===== config.mk =====
export PLATFORM = ihp-sg13g2
export DESIGN_NAME = uart_rx_frontend
export DESIGN_NICKNAME = d
export VERILOG_FILES = /design/src/rtl/uart_rx_frontend_pkg.sv /design/src/rtl/uart_rx_frontend_baud_tick.sv /design/src/rtl/uart_rx_frontend.sv
export SDC_FILE = /design/constraint.sdc
export NUM_CORES = 1
export LEC_CHECK = 0
export BUFFER_PORTS_ARGS = -buffer_cell sg13g2_buf_2
export CELL_PAD_IN_SITES_DETAIL_PLACEMENT = 1
export CELL_PAD_IN_SITES_GLOBAL_PLACEMENT = 1
export CORE_MARGIN = 25
export CORE_UTILIZATION = 43
export DETAILED_ROUTE_END_ITERATION = 10
export MAX_ROUTING_LAYER = Metal4
export PLACE_DENSITY = 0.78
export RECOVER_POWER = 25
export SYNTH_ARGS = -nofsm -noshare
export SYNTH_HDL_FRONTEND = slang
export SYNTH_SLANG_ARGS = --single-unit

===== constraint.sdc =====
create_clock -name clk -period 1.3 [get_ports clk]
set_input_delay 0.13 -clock clk [delete_from_list [all_inputs] [get_ports clk]]
set_output_delay 0.13 -clock clk [all_outputs]
set_load 0.01 [all_outputs]

===== src/rtl/uart_rx_frontend_pkg.sv =====
// -----------------------------------------------------------------------------
// Definitions_Package
// Purpose : shared types and constants for the UART receive front end.
//           - word_lenght_t : one received data byte
//           - rx_state_t    : receiver state encoding
//           - DEF_OVS_DIV / DEF_OVS_RATE : default oversample settings
//             (50 MHz clock, 115200 baud, 16x oversampling)
//           - even_parity() : parity helper used by the optional parity check
// Build option: define UART_RX_PARITY_EN to add the PARITY state.
// -----------------------------------------------------------------------------
package Definitions_Package;

    typedef logic [7:0] word_lenght_t;

    localparam int unsigned DEF_OVS_DIV  = 32'd27;
    localparam int unsigned DEF_OVS_RATE = 32'd16;

`ifdef UART_RX_PARITY_EN
    typedef enum logic [2:0] {
        ST_IDLE      = 3'd0,
        ST_START     = 3'd1,
        ST_DATA      = 3'd2,
        ST_STOP      = 3'd3,
        ST_WAIT_HIGH = 3'd4,
        ST_PARITY    = 3'd5
    } rx_state_t;
`else
    typedef enum logic [2:0] {
        ST_IDLE      = 3'd0,
        ST_START     = 3'd1,
        ST_DATA      = 3'd2,
        ST_STOP      = 3'd3,
        ST_WAIT_HIGH = 3'd4
    } rx_state_t;
`endif

    // Even parity: the parity bit that makes the total count of ones even.
    function automatic logic even_parity(input word_lenght_t data);
        return ^data;
    endfunction

endpackage


===== src/rtl/uart_rx_frontend_baud_tick.sv =====
// -----------------------------------------------------------------------------
// uart_baud_tick
// Purpose : free-running divider producing a one-clk oversample tick every
//           OVS_DIV clocks. 'restart' zeroes the divider so that sampling
//           phase is aligned to a detected start edge.
// Ports   : clk     - system clock (rising edge)
//           rst     - asynchronous active-low reset
//           restart - synchronous divider restart
//           tick    - registered one-clk oversample strobe
// -----------------------------------------------------------------------------
module uart_baud_tick
    import Definitions_Package::*;
#(
    parameter int unsigned OVS_DIV = DEF_OVS_DIV
) (
    input  logic clk,
    input  logic rst,
    input  logic restart,
    output logic tick
);

    localparam int unsigned   CW       = (OVS_DIV > 32'd1) ? $clog2(OVS_DIV) : 32'd1;
    localparam logic [CW-1:0] CNT_LAST = CW'(OVS_DIV - 32'd1);

    logic [CW-1:0] cnt_q;
    logic [CW-1:0] cnt_d;
    logic          tick_q;
    logic          tick_d;

    // Divider next-state: wrap at OVS_DIV-1 and flag the tick on the wrap.
    always_comb begin
        cnt_d  = cnt_q;
        tick_d = 1'b0;
        if (restart) begin
            cnt_d = '0;
        end else if (cnt_q == CNT_LAST) begin
            cnt_d  = '0;
            tick_d = 1'b1;
        end else begin
            cnt_d = cnt_q + CW'(1);
        end
    end

    // Divider and tick registers.
    always_ff @(posedge clk or negedge rst) begin
        if (!rst) begin
            cnt_q  <= '0;
            tick_q <= 1'b0;
        end else begin
            cnt_q  <= cnt_d;
            tick_q <= tick_d;
        end
    end

    assign tick = tick_q;

endmodule


===== src/rtl/uart_rx_frontend.sv =====
// -----------------------------------------------------------------------------
// uart_rx_frontend
// Purpose : 16x-oversampled UART receiver (8 data bits, LSB first, 1 stop).
//           Delivers each correctly framed byte on REC_DATA with a one-clk
//           REC_DONE strobe; a low stop bit gives a one-clk FRAME_ERR and the
//           receiver then waits for the line to return high.
// Ports   : clk        - system clock (rising edge)
//           rst        - asynchronous active-low reset
//           RX         - serial input, idle high, asynchronous
//           REC_DATA   - last correctly received byte
//           REC_DONE   - one-clk strobe, REC_DATA valid
//           FRAME_ERR  - one-clk strobe, stop bit sampled low
//           PARITY_ERR - one-clk strobe, even-parity mismatch (option only)
//           BUSY       - receiver not idle
// Build option: UART_RX_PARITY_EN adds an even-parity bit before the stop bit.
// -----------------------------------------------------------------------------
module uart_rx_frontend
    import Definitions_Package::*;
#(
    parameter int unsigned OVS_DIV  = DEF_OVS_DIV,
    parameter int unsigned OVS_RATE = DEF_OVS_RATE
) (
    input  logic         clk,
    input  logic         rst,
    input  logic         RX,
    output word_lenght_t REC_DATA,
    output logic         REC_DONE,
    output logic         FRAME_ERR,
`ifdef UART_RX_PARITY_EN
    output logic         PARITY_ERR,
`endif
    output logic         BUSY
);

    localparam int unsigned   TW        = (OVS_RATE > 32'd1) ? $clog2(OVS_RATE) : 32'd1;
    localparam logic [TW-1:0] TICK_MID  = TW'(OVS_RATE / 32'd2 - 32'd1);
    localparam logic [TW-1:0] TICK_LAST = TW'(OVS_RATE - 32'd1);

    logic          rx_meta_q;
    logic          rx_sync_q;
    logic          rx_prev_q;
    logic          fall_s;
    logic          restart_s;
    logic          tick_s;

    rx_state_t     state_q,    state_d;
    logic [TW-1:0] tick_cnt_q, tick_cnt_d;
    logic [2:0]    bit_cnt_q,  bit_cnt_d;
    word_lenght_t  shift_q,    shift_d;
    word_lenght_t  data_q,     data_d;
    logic          done_q,     done_d;
    logic          ferr_q,     ferr_d;
`ifdef UART_RX_PARITY_EN
    logic          par_bit_q,  par_bit_d;
    logic          perr_q,     perr_d;
    logic          par_bad_s;
`endif

    uart_baud_tick #(
        .OVS_DIV (OVS_DIV)
    ) u_baud_tick (
        .clk     (clk),
        .rst     (rst),
        .restart (restart_s),
        .tick    (tick_s)
    );

    // Two-flop synchronizer plus one history flop for falling-edge detection.
    always_ff @(posedge clk or negedge rst) begin
        if (!rst) begin
            rx_meta_q <= 1'b1;
            rx_sync_q <= 1'b1;
            rx_prev_q <= 1'b1;
        end else begin
            rx_meta_q <= RX;
            rx_sync_q <= rx_meta_q;
            rx_prev_q <= rx_sync_q;
        end
    end

    assign fall_s = rx_prev_q & ~rx_sync_q;

`ifdef UART_RX_PARITY_EN
    assign par_bad_s = (even_parity(shift_q) != par_bit_q);
`endif

    // Receiver next-state and strobe logic. Each bit is sampled when the
    // tick counter reaches its target; START waits half a bit, later bits a
    // whole bit, which places every sample at mid-bit.
    always_comb begin
        state_d    = state_q;
        tick_cnt_d = tick_cnt_q;
        bit_cnt_d  = bit_cnt_q;
        shift_d    = shift_q;
        data_d     = data_q;
        done_d     = 1'b0;
        ferr_d     = 1'b0;
        restart_s  = 1'b0;
`ifdef UART_RX_PARITY_EN
        par_bit_d  = par_bit_q;
        perr_d     = 1'b0;
`endif
        case (state_q)
            ST_IDLE: begin
                if (fall_s) begin
                    state_d    = ST_START;
                    restart_s  = 1'b1;
                    tick_cnt_d = '0;
                    bit_cnt_d  = 3'd0;
                end else begin
                    state_d = ST_IDLE;
                end
            end
            ST_START: begin
                if (tick_s && (tick_cnt_q == TICK_MID)) begin
                    tick_cnt_d = '0;
                    // A line that is high again at mid-start was only a glitch.
                    state_d    = rx_sync_q ? ST_IDLE : ST_DATA;
                end else if (tick_s) begin
                    tick_cnt_d = tick_cnt_q + TW'(1);
                end else begin
                    tick_cnt_d = tick_cnt_q;
                end
            end
            ST_DATA: begin
                if (tick_s && (tick_cnt_q == TICK_LAST)) begin
                    tick_cnt_d = '0;
                    shift_d    = {rx_sync_q, shift_q[7:1]};
                    bit_cnt_d  = bit_cnt_q + 3'd1;
                    if (bit_cnt_q == 3'd7) begin
`ifdef UART_RX_PARITY_EN
                        state_d = ST_PARITY;
`else
                        state_d = ST_STOP;
`endif
                    end else begin
                        state_d = ST_DATA;
                    end
                end else if (tick_s) begin
                    tick_cnt_d = tick_cnt_q + TW'(1);
                end else begin
                    tick_cnt_d = tick_cnt_q;
                end
            end
`ifdef UART_RX_PARITY_EN
            ST_PARITY: begin
                if (tick_s && (tick_cnt_q == TICK_LAST)) begin
                    tick_cnt_d = '0;
                    par_bit_d  = rx_sync_q;
                    state_d    = ST_STOP;
                end else if (tick_s) begin
                    tick_cnt_d = tick_cnt_q + TW'(1);
                end else begin
                    tick_cnt_d = tick_cnt_q;
                end
            end
`endif
            ST_STOP: begin
                if (tick_s && (tick_cnt_q == TICK_LAST)) begin
                    tick_cnt_d = '0;
                    if (!rx_sync_q) begin
                        // Framing error wins over any parity error.
                        ferr_d  = 1'b1;
                        state_d = ST_WAIT_HIGH;
`ifdef UART_RX_PARITY_EN
                    end else if (par_bad_s) begin
                        perr_d  = 1'b1;
                        state_d = ST_IDLE;
`endif
                    end else begin
                        done_d  = 1'b1;
                        data_d  = shift_q;
                        state_d = ST_IDLE;
                    end
                end else if (tick_s) begin
                    tick_cnt_d = tick_cnt_q + TW'(1);
                end else begin
                    tick_cnt_d = tick_cnt_q;
                end
            end
            ST_WAIT_HIGH: begin
                // A held break must not look like a stream of new start bits.
                if (rx_sync_q) begin
                    state_d = ST_IDLE;
                end else begin
                    state_d = ST_WAIT_HIGH;
                end
            end
            default: begin
                state_d = ST_IDLE;
            end
        endcase
    end

    // Receiver state, counters, data and strobe registers.
    always_ff @(posedge clk or negedge rst) begin
        if (!rst) begin
            state_q    <= ST_IDLE;
            tick_cnt_q <= '0;
            bit_cnt_q  <= 3'd0;
            shift_q    <= 8'h00;
            data_q     <= 8'h00;
            done_q     <= 1'b0;
            ferr_q     <= 1'b0;
`ifdef UART_RX_PARITY_EN
            par_bit_q  <= 1'b0;
            perr_q     <= 1'b0;
`endif
        end else begin
            state_q    <= state_d;
            tick_cnt_q <= tick_cnt_d;
            bit_cnt_q  <= bit_cnt_d;
            shift_q    <= shift_d;
            data_q     <= data_d;
            done_q     <= done_d;
            ferr_q     <= ferr_d;
`ifdef UART_RX_PARITY_EN
            par_bit_q  <= par_bit_d;
            perr_q     <= perr_d;
`endif
        end
    end

    assign REC_DATA   = data_q;
    assign REC_DONE   = done_q;
    assign FRAME_ERR  = ferr_q;
    assign BUSY       = (state_q != ST_IDLE);
`ifdef UART_RX_PARITY_EN
    assign PARITY_ERR = perr_q;
`endif

endmodule


# == Word-level counts from Yosys, hierarchy flattened ==
# Cells that the tools add are included.
# W data, S select, Z words.
# classes
add_sub_neg,3
mul,0
div_mod_pow,0
order_cmp,0
eq_ne,12
shift,0
muxes,28
bitwise,2
reduce_logical,12
# ops
op,n
$mux W3,6
$mux W4,4
$pmux W3 S5,1
$mux W1,12
$pmux W4 S3,1
$mux W5,2
$reduce_and A3 Y1,3
$ne A2 B2 Y1 const B,4
$eq A3 B2 Y1 const B,2
$eq A3 B3 Y1 const B,2
$pmux W3 S2,1
$reduce_bool A3 Y1,2
$add A5 B1 Y5 const B,1
$eq A5 B5 Y1 const B,1
$add A4 B1 Y4 const B,1
$eq A4 B3 Y1 const B,1
$eq A4 B4 Y1 const B,1
$reduce_and A2 Y1,2
$add A3 B1 Y3 const B,1
$eq A3 B1 Y1 const B,1
$logic_not A3 Y1,1
$logic_and A1 B1 Y1,2
$mux W2,1
$reduce_bool A2 Y1,1
3 further kinds,3
# totals
reg_bits,37
latchBits,0
mem_bits_rw,0
mem_bits_ro,0
in_bits,3
wordCells,69
memories,0

# == Logic depth before layout (Yosys ltp) ==
# Gate-level depths: netlist (run 1).
# logic_depth
ltp_word,5
ltp_mapped,7
mapped_depth_nobuf,5

# == By module ==
# From an unflattened synthesis (run 1), not the netlist that was laid out.
# hier_totals
hier_cells,153
hier_area_um2,3080.8
# modules_own_cells
module,n_inst,cells_each,area_per_inst_um2,seq_area_each_um2
uart_rx_frontend,1,122,2512.9,1518.7
uart_baud_tick,1,31,567.9,293.9

# == Least setup slack after synthesis (run 1) ==
# No wires, ideal clock.
# synth_path
kind,register -> register
startpoint,register tick_cnt_q[0]
endpoint,register data_q[0] (netlist: REC_DATA[0])
setup_time_ps,122
t_arrival_ps,1002
t_required_ps,1178
setup_slack_ps,177
path_stages_with_launch,8
period_less_slack_ps,1123
cell_sequence,dfrbpq_1 -> and4_1 -> buf_8 -> and2_2 -> nand3_1 -> nor2_2 -> buf_8 -> mux2_1
# synth_between
elab_chain_cells,3
# synth_rtl
item,line_no,rtl
from (decl),uart_rx_frontend.sv:47,"logic [TW-1:0] tick_cnt_q, tick_cnt_d;"
from (signal assigned),uart_rx_frontend.sv:211,tick_cnt_q <= tick_cnt_d;
$eq A4 B4 Y1,uart_rx_frontend.sv:159,if (tick_s && (tick_cnt_q == TICK_LAST)) begin
$logic_and A1 B1 Y1,uart_rx_frontend.sv:159,
$reduce_and A3 Y1 (no source line),--,
to (signal assigned),uart_rx_frontend.sv:214,data_q <= data_d;
to (decl),uart_rx_frontend.sv:50,"word_lenght_t data_q, data_d;"
# No other way between the ends.
# A chain may end at the register's enable or synchronous reset.

# == Final worst setup path (run 1) ==
# layout_path
startpoint,register tick_cnt_q[1]
endpoint,register shift_q[1]
# layout_between
elab_chain_cells,3
# layout_rtl
item,line_no,rtl
$eq A4 B4 Y1,uart_rx_frontend.sv:126,if (tick_s && (tick_cnt_q == TICK_LAST)) begin
$logic_and A1 B1 Y1,uart_rx_frontend.sv:126,
$reduce_and A2 Y1 (no source line),--,
to (signal assigned),uart_rx_frontend.sv:213,shift_q <= shift_d;
to (decl),uart_rx_frontend.sv:49,"word_lenght_t shift_q, shift_d;"
# No other way between the ends.

==> results of run 1 <==
## logic make-up after synthesis
family          count (synthesis)
buf+inv                        11
simple gates                   48
flops                          37
mux                            17
compound gates                 23
xor+xnor                        3
## how the worst max path moves through the flow
stage | depth (start not counted) | slack [ns] | start | to
4_1_cts | 6 | 0.09 | tick_cnt_q[1]$_DFFE_PN0P_ | REC_DATA[6]$_DFFE_PN0P_
3_3_place_gp | 5 | 0.14 | tick_cnt_q[0]$_DFFE_PN0P_ | shift_q[4]$_DFFE_PN0P_
6_report | 5 | 0.11 | tick_cnt_q[1]$_DFFE_PN0P_ | shift_q[1]$_DFFE_PN0P_
5_1_grt | 6 | 0.01 | tick_cnt_q[1]$_DFFE_PN0P_ | REC_DATA[0]$_DFFE_PN0P_
2_1_floorplan | 7 | 0.18 | tick_cnt_q[0]$_DFFE_PN0P_ | REC_DATA[0]$_DFFE_PN0P_
3_5_place_dp | 5 | 0.10 | tick_cnt_q[0]$_DFFE_PN0P_ | shift_q[1]$_DFFE_PN0P_
## cell type report
cell class / count / area share, %
clock buffer: 9 / 4.02
clock inverter: 3 / 0.503
inverter: 7 / 1.17
multi-input combinational: 91 / 31.4
sequential: 37 / 55.8
timing repair buffer: 27 / 7.09
## state kept, by name, summed over array words and instances (netlist names)
name	count
state_q	3
rx_meta_q	1
rx_prev_q	1
REC_DATA	8
u_baud_tick.cnt_q	5
shift_q	8
rx_sync_q	1
u_baud_tick.tick	1
tick_cnt_q	4
bit_cnt_q	3
REC_DONE	1
FRAME_ERR	1
## synth_stat cells, drive strengths merged
master	number	area (um2)
or4	1	14.5
nor2b	5	45.4
dfrbpq	37	1810
nand2b	5	45.4
and3	2	25.4
xnor2	1	14.5
a221oi	1	14.5
xor2	2	29.0
buf	4	70.8
a22oi	2	21.7
mux2	17	308
inv	7	38.1
nor3	4	36.3
nand3	5	45.4
nor2	10	76.2
a21oi	11	99.8
nor4	2	32.7
and2	2	20.0
nand2	9	65.3
o21ai	8	72.6
a21o	1	12.7
and4	2	29.0
nand4	1	10.9
## worst reg2reg max path: cells and delay by family (launching register included)
family	cells	stage delay [ns]
flip-flops	1	0.21
multiplexers	1	0.19
AND/OR/NAND/NOR	2	0.39
buffers and inverters	2	0.29
## per-stage QoR
step / worst slack, ns / total power (W) / cell area [um2] / util (%) / cells
detailed placement: 0.102 / 0.00199 / 3090 / 47.4 / 161
CTS: 0.0924 / 0.00252 / 3230 / 49.6 / 173
floorplan: 0.177 / 0.00191 / 2940 / - / 139
global route: 0.0121 / 0.00261 / 3250 / 49.8 / 174
finish: 0.106 / 0.00250 / 3250 / 49.8 / 174
global placement: 0.143 / 0.00197 / 3090 / 47.4 / 161
## per-layer routing
layer   vias up  wire [um]  share of wire [%]  track usage [%]
Metal5        -          0                  0                -
Metal4        0        126                2.7                0
Metal3       18       1940                 41             5.78
Metal2      495       2630                 56             10.5
Metal1      580          -                  -                -
## power breakdown
part	switching, W	total [W]	internal [W]
sequential	0.0000832	0.00176	0.00168
clock	0.000258	0.000518	0.000260
combinational	0.000118	0.000214	0.0000959
## what timing repair did
action	in CTS	in global routing
endpoints found under the hold margin	0	1
setup buffers	0	0
gates resized for setup	0	1
hold buffers	0	1
endpoints found under the setup margin	0	1
==> out/results.txt, run 1 <==
CTS Sinks: 37
Hold Fails Final Rpt: 0
max-fanout violation count: 0
Worst slew margin: 91.0%
Well Taps: 0
Clock Skews: 0.00713 ns
initial antenna violation count: 0
CP max-delay cell: dfrbpq_1
mux cell area share after synthesis: 10.5%
CTS tree: done
Core Footprint: 0.00652 mm2
cell area after synthesis: 0.00294 mm2
vias in the first global route: 1176
most frequent CP cell: and4_1
crit-path max cell delay: 0.21 ns
HPWL after DPL: 3550 um
final worst path period need: 1.19 ns
commonest non-fill, non-tap cells in the layout: dfrbpq_1 (37), mux2_1 (17), buf_2 (14), buf_1 (12), a21oi_1 (11)
area of the multi-input gates: 0.00102 mm2
I/O Pins: 14
largest net degree at the start of global routing: 9
r2r setup slk: 0.11 ns
Synth Warn #: 1
Longest Clk Path Bufs: 2
Top delay family on crit path: simple AND/OR/NAND/NOR gates
share of cells above drive strength 1: 14.9%
Vias/cell: 6.28
Wirelength per Cell: 27.0 um
Post-Syn Nets: 142
P per Cell Area: 768 mW/mm2
FF-to-FF End: shift_q[1]$_DFFE_PN0P_
Post-DRT Antenna Nets: 0
Compound-Gate Fraction of Synth Area: 7.52%
synthesized flop and latch total: 37
Port Buffers: 13
Worst Tran Pin Value: 0.226 ns
Sum Neg Setup Slack: 0 ns
Reg area: 0.00181 mm2
CTS buffer count: 9
DRT Pass-1 Iters: 4
Mapped Avg Cell Area: 21.2 um2
vias: 1093
clock latency on the worst-skew pair: 0.23 ns
Final Cycle Share: 91.8%
Max Cap Violations: 0
initial DRC count: 63
Min-Delay Path Class: in -> async
first-pass GRT wire length: 7650 um
outcome: completed
Post-Route WL: 4700 um
Simple-Gate Fraction of Synth Area: 15.2%
Fin Hold WS: 0.147 ns
Die W: 133 um
area grow syn2layout: 10.4%
nets: 176
xor and xnor area share after synthesis: 1.48%
crit path kind: reg -> reg
DIE AREA: 0.0176 mm2
CP Cell Sequence: and4_1 -> buf_1 -> and4_1 -> buf_2 -> mux2_1
Layout fillers: 413
Max Clk Rate: 838 MHz
Die Ht: 133 um
P_leak: 206 nW
RR Startpoint: tick_cnt_q[1]$_DFFE_PN0P_
WP buf/inv: 2
GRT Overall Usage: 5.47%
Placer Congestion: 0.619
Reg2Reg Depth: 5
Worst Path Required: 1.40 ns
post-synth cell types: 28
Diodes inserted: 0
H-tree lvl count: 3
row cnt: 21
most common cell after layout, fill and taps aside: dfrbpq_1
DR DRC count: 0
Worst Setup End Kind: flop
startpoint types: flop
register area share after synthesis: 61.6%
RSZ-0062 raised after global routing: false
global route overflow: 0
maximum VDD drop: 0.00676 V
cell count after synthesis: 139
largest family of logic cells by synthesized area: simple AND/OR/NAND/NOR gates
Final Slew Violations: 0
Initial Util: 45.1%
Finish-stage setup viols: 0
clk slew on worst S/H paths: 0.05 ns
arrival time of the worst setup path: 1.30 ns
clock root cell: buf_4
maximum fanout along the worst path: 8
Note: power is estimated with default switching activity, not from simulation.
==> run 2, diff against run 1 <==
REMOVE_ABC_BUFFERS = 1   (was not set)
==> out/results.txt, run 2 (synthesis results as in run 1) <==
Core Footprint: 0.00652 mm2 (unchanged)
global route overflow: 0 (unchanged)
most common cell after layout, fill and taps aside: dfrbpq_1
CTS Sinks: 37 (unchanged)
H-tree lvl count: 3 (unchanged)
worst hold path endpoint: rx_meta_q$_DFF_PN1_
Placer Congestion: 0.593 (-4.2%)
Worst Path Required: 1.40 ns (about the same)
initial antenna violation count: 0 (unchanged)
Tot Pwr: 0.00248 W (-0.57%)
Layout fillers: 426 (+3.1%)
row cnt: 21 (unchanged)
crit path kind: reg -> reg
cts repair resizes: 0 (unchanged)
hold-fix buffers at CTS: 0 (unchanged)
Placement Cell Area: 0.00311 mm2 (+0.76%)
Worst Tran Pin Value: 0.227 ns (+0.00112 ns)
Clock Skews: 0.00644 ns (-0.000692 ns)
RSZ-0062 raised after global routing: false
Final Cycle Share: 91.3% (-0.55 points)
largest net degree at the start of global routing: 9 (unchanged)
RR Startpoint: tick_cnt_q[0]$_DFFE_PN0P_
Hold Fails Final Rpt: 0 (unchanged)
DRT Pass-1 Iters: 4 (unchanged)
Min-Delay Path Class: in -> reg
Die Ht: 133 um (unchanged)
Worst slew margin: 91.0% (about the same)
arrival time of the worst setup path: 1.29 ns (about the same)
Diodes inserted: 0 (unchanged)
final core occ: 49.9% (+0.084 points)
startpoint types: flop
Post-DRT Antenna Nets: 0 (unchanged)
Reg2Reg Depth: 5 (unchanged)
Post-Layout Cell Count: 174 (unchanged)
maximum fanout along the worst path: 8 (unchanged)
Finish-stage setup viols: 0 (unchanged)
dpl cells: 162 (+0.62%)
hold depth: 2
first-pass GRT wire length: 7600 um (-0.65%)
max-fanout violation count: 0 (unchanged)
CTS tree: done
maximum VDD drop: 0.00428 V (-37%)
commonest non-fill, non-tap cells in the layout: dfrbpq_1 (37), mux2_1 (17), buf_2 (13), buf_1 (13), a21oi_1 (11)
Wirelength per Cell: 26.1 um (-3.2%)
Longest Clk Path Bufs: 2 (unchanged)
clock latency on the worst-skew pair: 0.22 ns (about the same)
P_leak: 205 nW (-0.44%)
Initial Util: 45.1% (unchanged)
FF-to-FF End: shift_q[3]$_DFFE_PN0P_
vias: 1122 (+2.7%)
DR DRC count: 0 (unchanged)
vias in the first global route: 1232 (+4.8%)
CTS buffer count: 9 (unchanged)
Vias/cell: 6.45 (+2.7%)
P per Cell Area: 763 mW/mm2 (-0.74%)
Port Buffers: 13 (unchanged)
clk slew on worst S/H paths: 0.04 ns (about the same)
hold path startpoint: RX
final worst path period need: 1.19 ns (-0.00719 ns)
HPWL after DPL: 3520 um (-0.67%)
GRT Overall Usage: 5.44% (-0.032 points)
r2r setup slk: 0.11 ns (about the same)
Post-Route WL: 4550 um (-3.2%)
clock root cell: buf_4
outcome: completed
setup bufs post-CTS: 0 (unchanged)
Final Slew Violations: 0 (unchanged)
share of cells above drive strength 1: 14.9% (unchanged)
Max Cap Violations: 0 (unchanged)
nets: 176 (unchanged)
DIE AREA: 0.0176 mm2 (unchanged)
cell area after layout: 0.00325 mm2 (+0.17%)
initial DRC count: 56 (-11%)
Well Taps: 0 (unchanged)
Max Clk Rate: 843 MHz (+0.61%)
Die W: 133 um (unchanged)
area grow syn2layout: 10.6%
I/O Pins: 14 (unchanged)
Worst Setup End Kind: flop
Sum Neg Setup Slack: 0 ns (unchanged)
==> run 2: per-layer routing <==
| layer | wire length (um) | track usage [%] | share of wire (%) |
|---|---|---|---|
| Metal4 | 169 | 0.0783 | 3.7 |
| Metal3 | 1980 | 5.94 | 44 |
| Metal5 | 0 | - | 0 |
| Metal2 | 2400 | 10.2 | 53 |
==> run 2: worst max path at each step <==
stage	from	endpoint	depth (start not counted)
after floorplan	tick_cnt_q[0]$_DFFE_PN0P_	REC_DATA[0]$_DFFE_PN0P_	5
final	tick_cnt_q[0]$_DFFE_PN0P_	shift_q[3]$_DFFE_PN0P_	5
after global placement	tick_cnt_q[0]$_DFFE_PN0P_	shift_q[3]$_DFFE_PN0P_	5
after CTS	tick_cnt_q[0]$_DFFE_PN0P_	shift_q[5]$_DFFE_PN0P_	5
after global routing	tick_cnt_q[0]$_DFFE_PN0P_	shift_q[2]$_DFFE_PN0P_	5
after detailed placement	tick_cnt_q[0]$_DFFE_PN0P_	shift_q[3]$_DFFE_PN0P_	5
==> run 2: area by class of cell <==
cell class / count / area (um2) / share of cell area, %
sequential: 37 / 1810 / 55.7
multi-input combinational: 91 / 1020 / 31.3
timing repair buffer: 27 / 236 / 7.25
clock buffer: 9 / 131 / 4.02
inverter: 7 / 38.1 / 1.17
clock inverter: 3 / 16.3 / 0.502
==> run 2: where the power goes <==
group	switching, W	internal, W	total [W]
combinational	0.000119	0.0000948	0.000214
clock	0.000246	0.000260	0.000506
sequential	0.0000804	0.00168	0.00176
==> run 2: per-stage QoR <==
| step | worst slack [ns] | hold WS (ns) |
|---|---|---|
| after global placement | 0.138 | 0.186 |
| after floorplan | 0.127 | 0.181 |
| final | 0.113 | 0.0208 |
| after detailed placement | 0.121 | 0.189 |
| after CTS | 0.111 | 0.0122 |
| after global routing | 0.0272 | 0.00784 |
==> run 2: critical path, cell delays in order, from the launching register on <==
cell and delay, ns:
dfrbpq_1 0.22, and4_1 0.17, buf_1 0.12, and4_1 0.20, buf_2 0.17, mux2_1 0.19
==> run 3, diff against run 2 <==
PLACE_DENSITY = 0.8   (was 0.78)
clock period = 0.97 ns   (was 1.3 ns; I/O delays follow)
==> out/results.txt, run 3 (synthesis results as in run 1) <==
WP buf/inv: 1 (-1)
HPWL after DPL: 3670 um (+4.3%)
area grow syn2layout: 21.0%
Final Slew Violations: 0 (unchanged)
Reg area: 0.00182 mm2 (+0.20%)
row cnt: 21 (unchanged)
Port Buffers: 13 (unchanged)
CP Cell Sequence: and4_1 -> and2_2 -> nand3_1 -> nor2_2 -> buf_8 -> mux2_1
largest net degree at the start of global routing: 9 (unchanged)
Worst Tran Pin Value: 0.233 ns (+0.00671 ns)
Die W: 133 um (unchanged)
CP startpoint: u_baud_tick.tick$_DFF_PN0_
sw frac: 18.9% (+0.93 points)
r2r setup slk: -0.11 ns (-0.23 ns)
Placement Cell Area: 0.00323 mm2 (+3.9%)
Logic pwr share: 10.2% (+1.6 points)
Vias/cell: 6.20 (-3.9%)
Clock Skews: 0.00805 ns (+0.00161 ns)
global route overflow: 0 (unchanged)
WP depth: 6 (+1)
Wirelength per Cell: 26.8 um (+2.6%)
nets: 202 (+15%)
GRT Overall Usage: 6.10% (+0.66 points)
DIE AREA: 0.0176 mm2 (unchanged)
Post-Layout Cell Count: 200 (+15%)
Seq pwr share: 69.3% (-1.7 points)
final worst setup slack: -0.115 ns (-0.228 ns)
startpoint types: flop
maximum VDD drop: 0.00940 V (+120%)
Finish-stage setup viols: 20 (+20)
CTS buffer count: 9 (unchanged)
Placer Congestion: 0.611 (+2.9%)
clk slew on worst S/H paths: 0.05 ns (about the same)
crit path kind: reg -> reg
Hold Fails Final Rpt: 0 (unchanged)
Layout fillers: 418 (-1.9%)
final worst path period need: 1.08 ns (-0.102 ns)
Final Cycle Share: 112% (+21 points)
outcome: complete, but fails checks
clock root cell: buf_4
H-tree lvl count: 3 (unchanged)
first-pass GRT wire length: 8440 um (+11%)
P_leak: 185 nW (-9.4%)
CP max-delay cell: dfrbpq_1
area of the multi-input gates: 0.00107 mm2 (+5.0%)
Worst Setup End Kind: flop
RR Startpoint: u_baud_tick.tick$_DFF_PN0_
P_sw: 0.000641 W (+44%)
Clock Power Share: 20.5% (about the same)
Pint: 0.00275 W (+35%)
DRT Pass-1 Iters: 4 (unchanged)
vias in the first global route: 1288 (+4.5%)
FF-to-FF End: REC_DATA[2]$_DFFE_PN0P_
initial antenna violation count: 0 (unchanged)
RSZ-0062 raised after global routing: true
Max Cap Violations: 0 (unchanged)
Top delay family on crit path: simple AND/OR/NAND/NOR gates
Worst slew margin: 90.7% (-0.27 points)
cell area after layout: 0.00356 mm2 (+9.4%)
vias: 1240 (+11%)
maximum fanout along the worst path: 8 (unchanged)
Well Taps: 0 (unchanged)
initial DRC count: 88 (+57%)
Worst Path Required: 1.07 ns (-0.33 ns)
Core Footprint: 0.00652 mm2 (unchanged)
max-fanout violation count: 0 (unchanged)
Post-DRT Antenna Nets: 0 (unchanged)
DR DRC count: 0 (unchanged)
CTS Sinks: 37 (unchanged)
Fin Hold WS: 0.173 ns (+0.152 ns)
most common cell after layout, fill and taps aside: dfrbpq_1
Post-Route WL: 5360 um (+18%)
P per Cell Area: 953 mW/mm2 (+25%)
Die Ht: 133 um (unchanged)
Min-Delay Path Class: in -> async
commonest non-fill, non-tap cells in the layout: dfrbpq_1 (35), buf_1 (28), buf_2 (20), mux2_1 (17)
Diodes inserted: 0 (unchanged)
final core occ: 54.6% (+4.7 points)
arrival time of the worst setup path: 1.19 ns (-0.10 ns)
crit-path max cell delay: 0.18 ns (-0.04 ns)
Place WS: -0.0926 ns (-0.214 ns)
I/O Pins: 14 (unchanged)
clock latency on the worst-skew pair: 0.23 ns (about the same)
Initial Util: 45.1% (unchanged)
CP endpoint: REC_DATA[2]$_DFFE_PN0P_
Longest Clk Path Bufs: 2 (unchanged)
CTS tree: done
Reg2Reg Depth: 6 (+1)
share of cells above drive strength 1: 24.5% (+9.6 points)
Max Clk Rate: 922 MHz (+9.4%)
failing checks: negative setup slack
dpl cells: 176 (+8.6%)
==> run 3: changes by cell type in the layout (fill, tap and decap cells not counted), sizes merged <==
cell,before,now
buf,36,61
dlygate4sd3,0,1
==> run 3: routing by layer <==
metal | GRT usage, % | routed length (um) | up-vias
Metal3 | 6.58 | 2190 | 21
Metal1 | - | - | 633
Metal5 | - | 0 | -
Metal4 | 0 | 71 | 0
Metal2 | 11.6 | 3090 | 586
==> run 3: layout make-up <==
cell class	count	share of cell area (%)
clock inverters	3	0.459
multi-input cells	91	30.1
inverters	7	1.07
flip-flops and latches	37	51.0
clock buffers	9	3.67
repair buffers	53	13.7
==> run 3: power by group through the flow <==
| stage | clock [W] | sequential, W | combinational, W |
|---|---|---|---|
| 6_report | 0.000696 | 0.00235 | 0.000345 |
| 3_5_place_dp | 0 | 0.00237 | 0.000317 |
| 3_3_place_gp | 0 | 0.00236 | 0.000287 |
| 5_1_grt | 0.000784 | 0.00237 | 0.000389 |
| 2_1_floorplan | 0 | 0.00235 | 0.000210 |
| 4_1_cts | 0.000715 | 0.00235 | 0.000333 |
==> run 3: through the flow <==
stage	setup TNS, ns	power (W)
after floorplan	-2.32	0.00256
after global placement	-0.718	0.00265
after detailed placement	-1.17	0.00269
after CTS	-1.32	0.00340
after global routing	-2.42	0.00354
final	-1.37	0.00339
==> run 3: worst min-delay path by stage <==
stage	start	to	slack, ns	cells past startpoint
after global placement	rx_meta_q$_DFF_PN1_	rx_sync_q$_DFF_PN1_	0.18	0
after detailed placement	rx_meta_q$_DFF_PN1_	rx_sync_q$_DFF_PN1_	0.19	0
after CTS	rst	tick_cnt_q[2]$_DFFE_PN0P_	0.11	1
after global routing	rst	tick_cnt_q[2]$_DFFE_PN0P_	0.19	1
final	rst	tick_cnt_q[2]$_DFFE_PN0P_	0.17	1
after floorplan	RX	rx_meta_q$_DFF_PN1_	0.15	1
==> run 3: timing repair <==
item,4_1_cts,5_1_grt
hold buffers,1,0
hold endpoints to repair,1,0
pin swaps,6,5
resized for setup,6,15
setup buffers,6,5
endpoints found under the setup margin,21,29
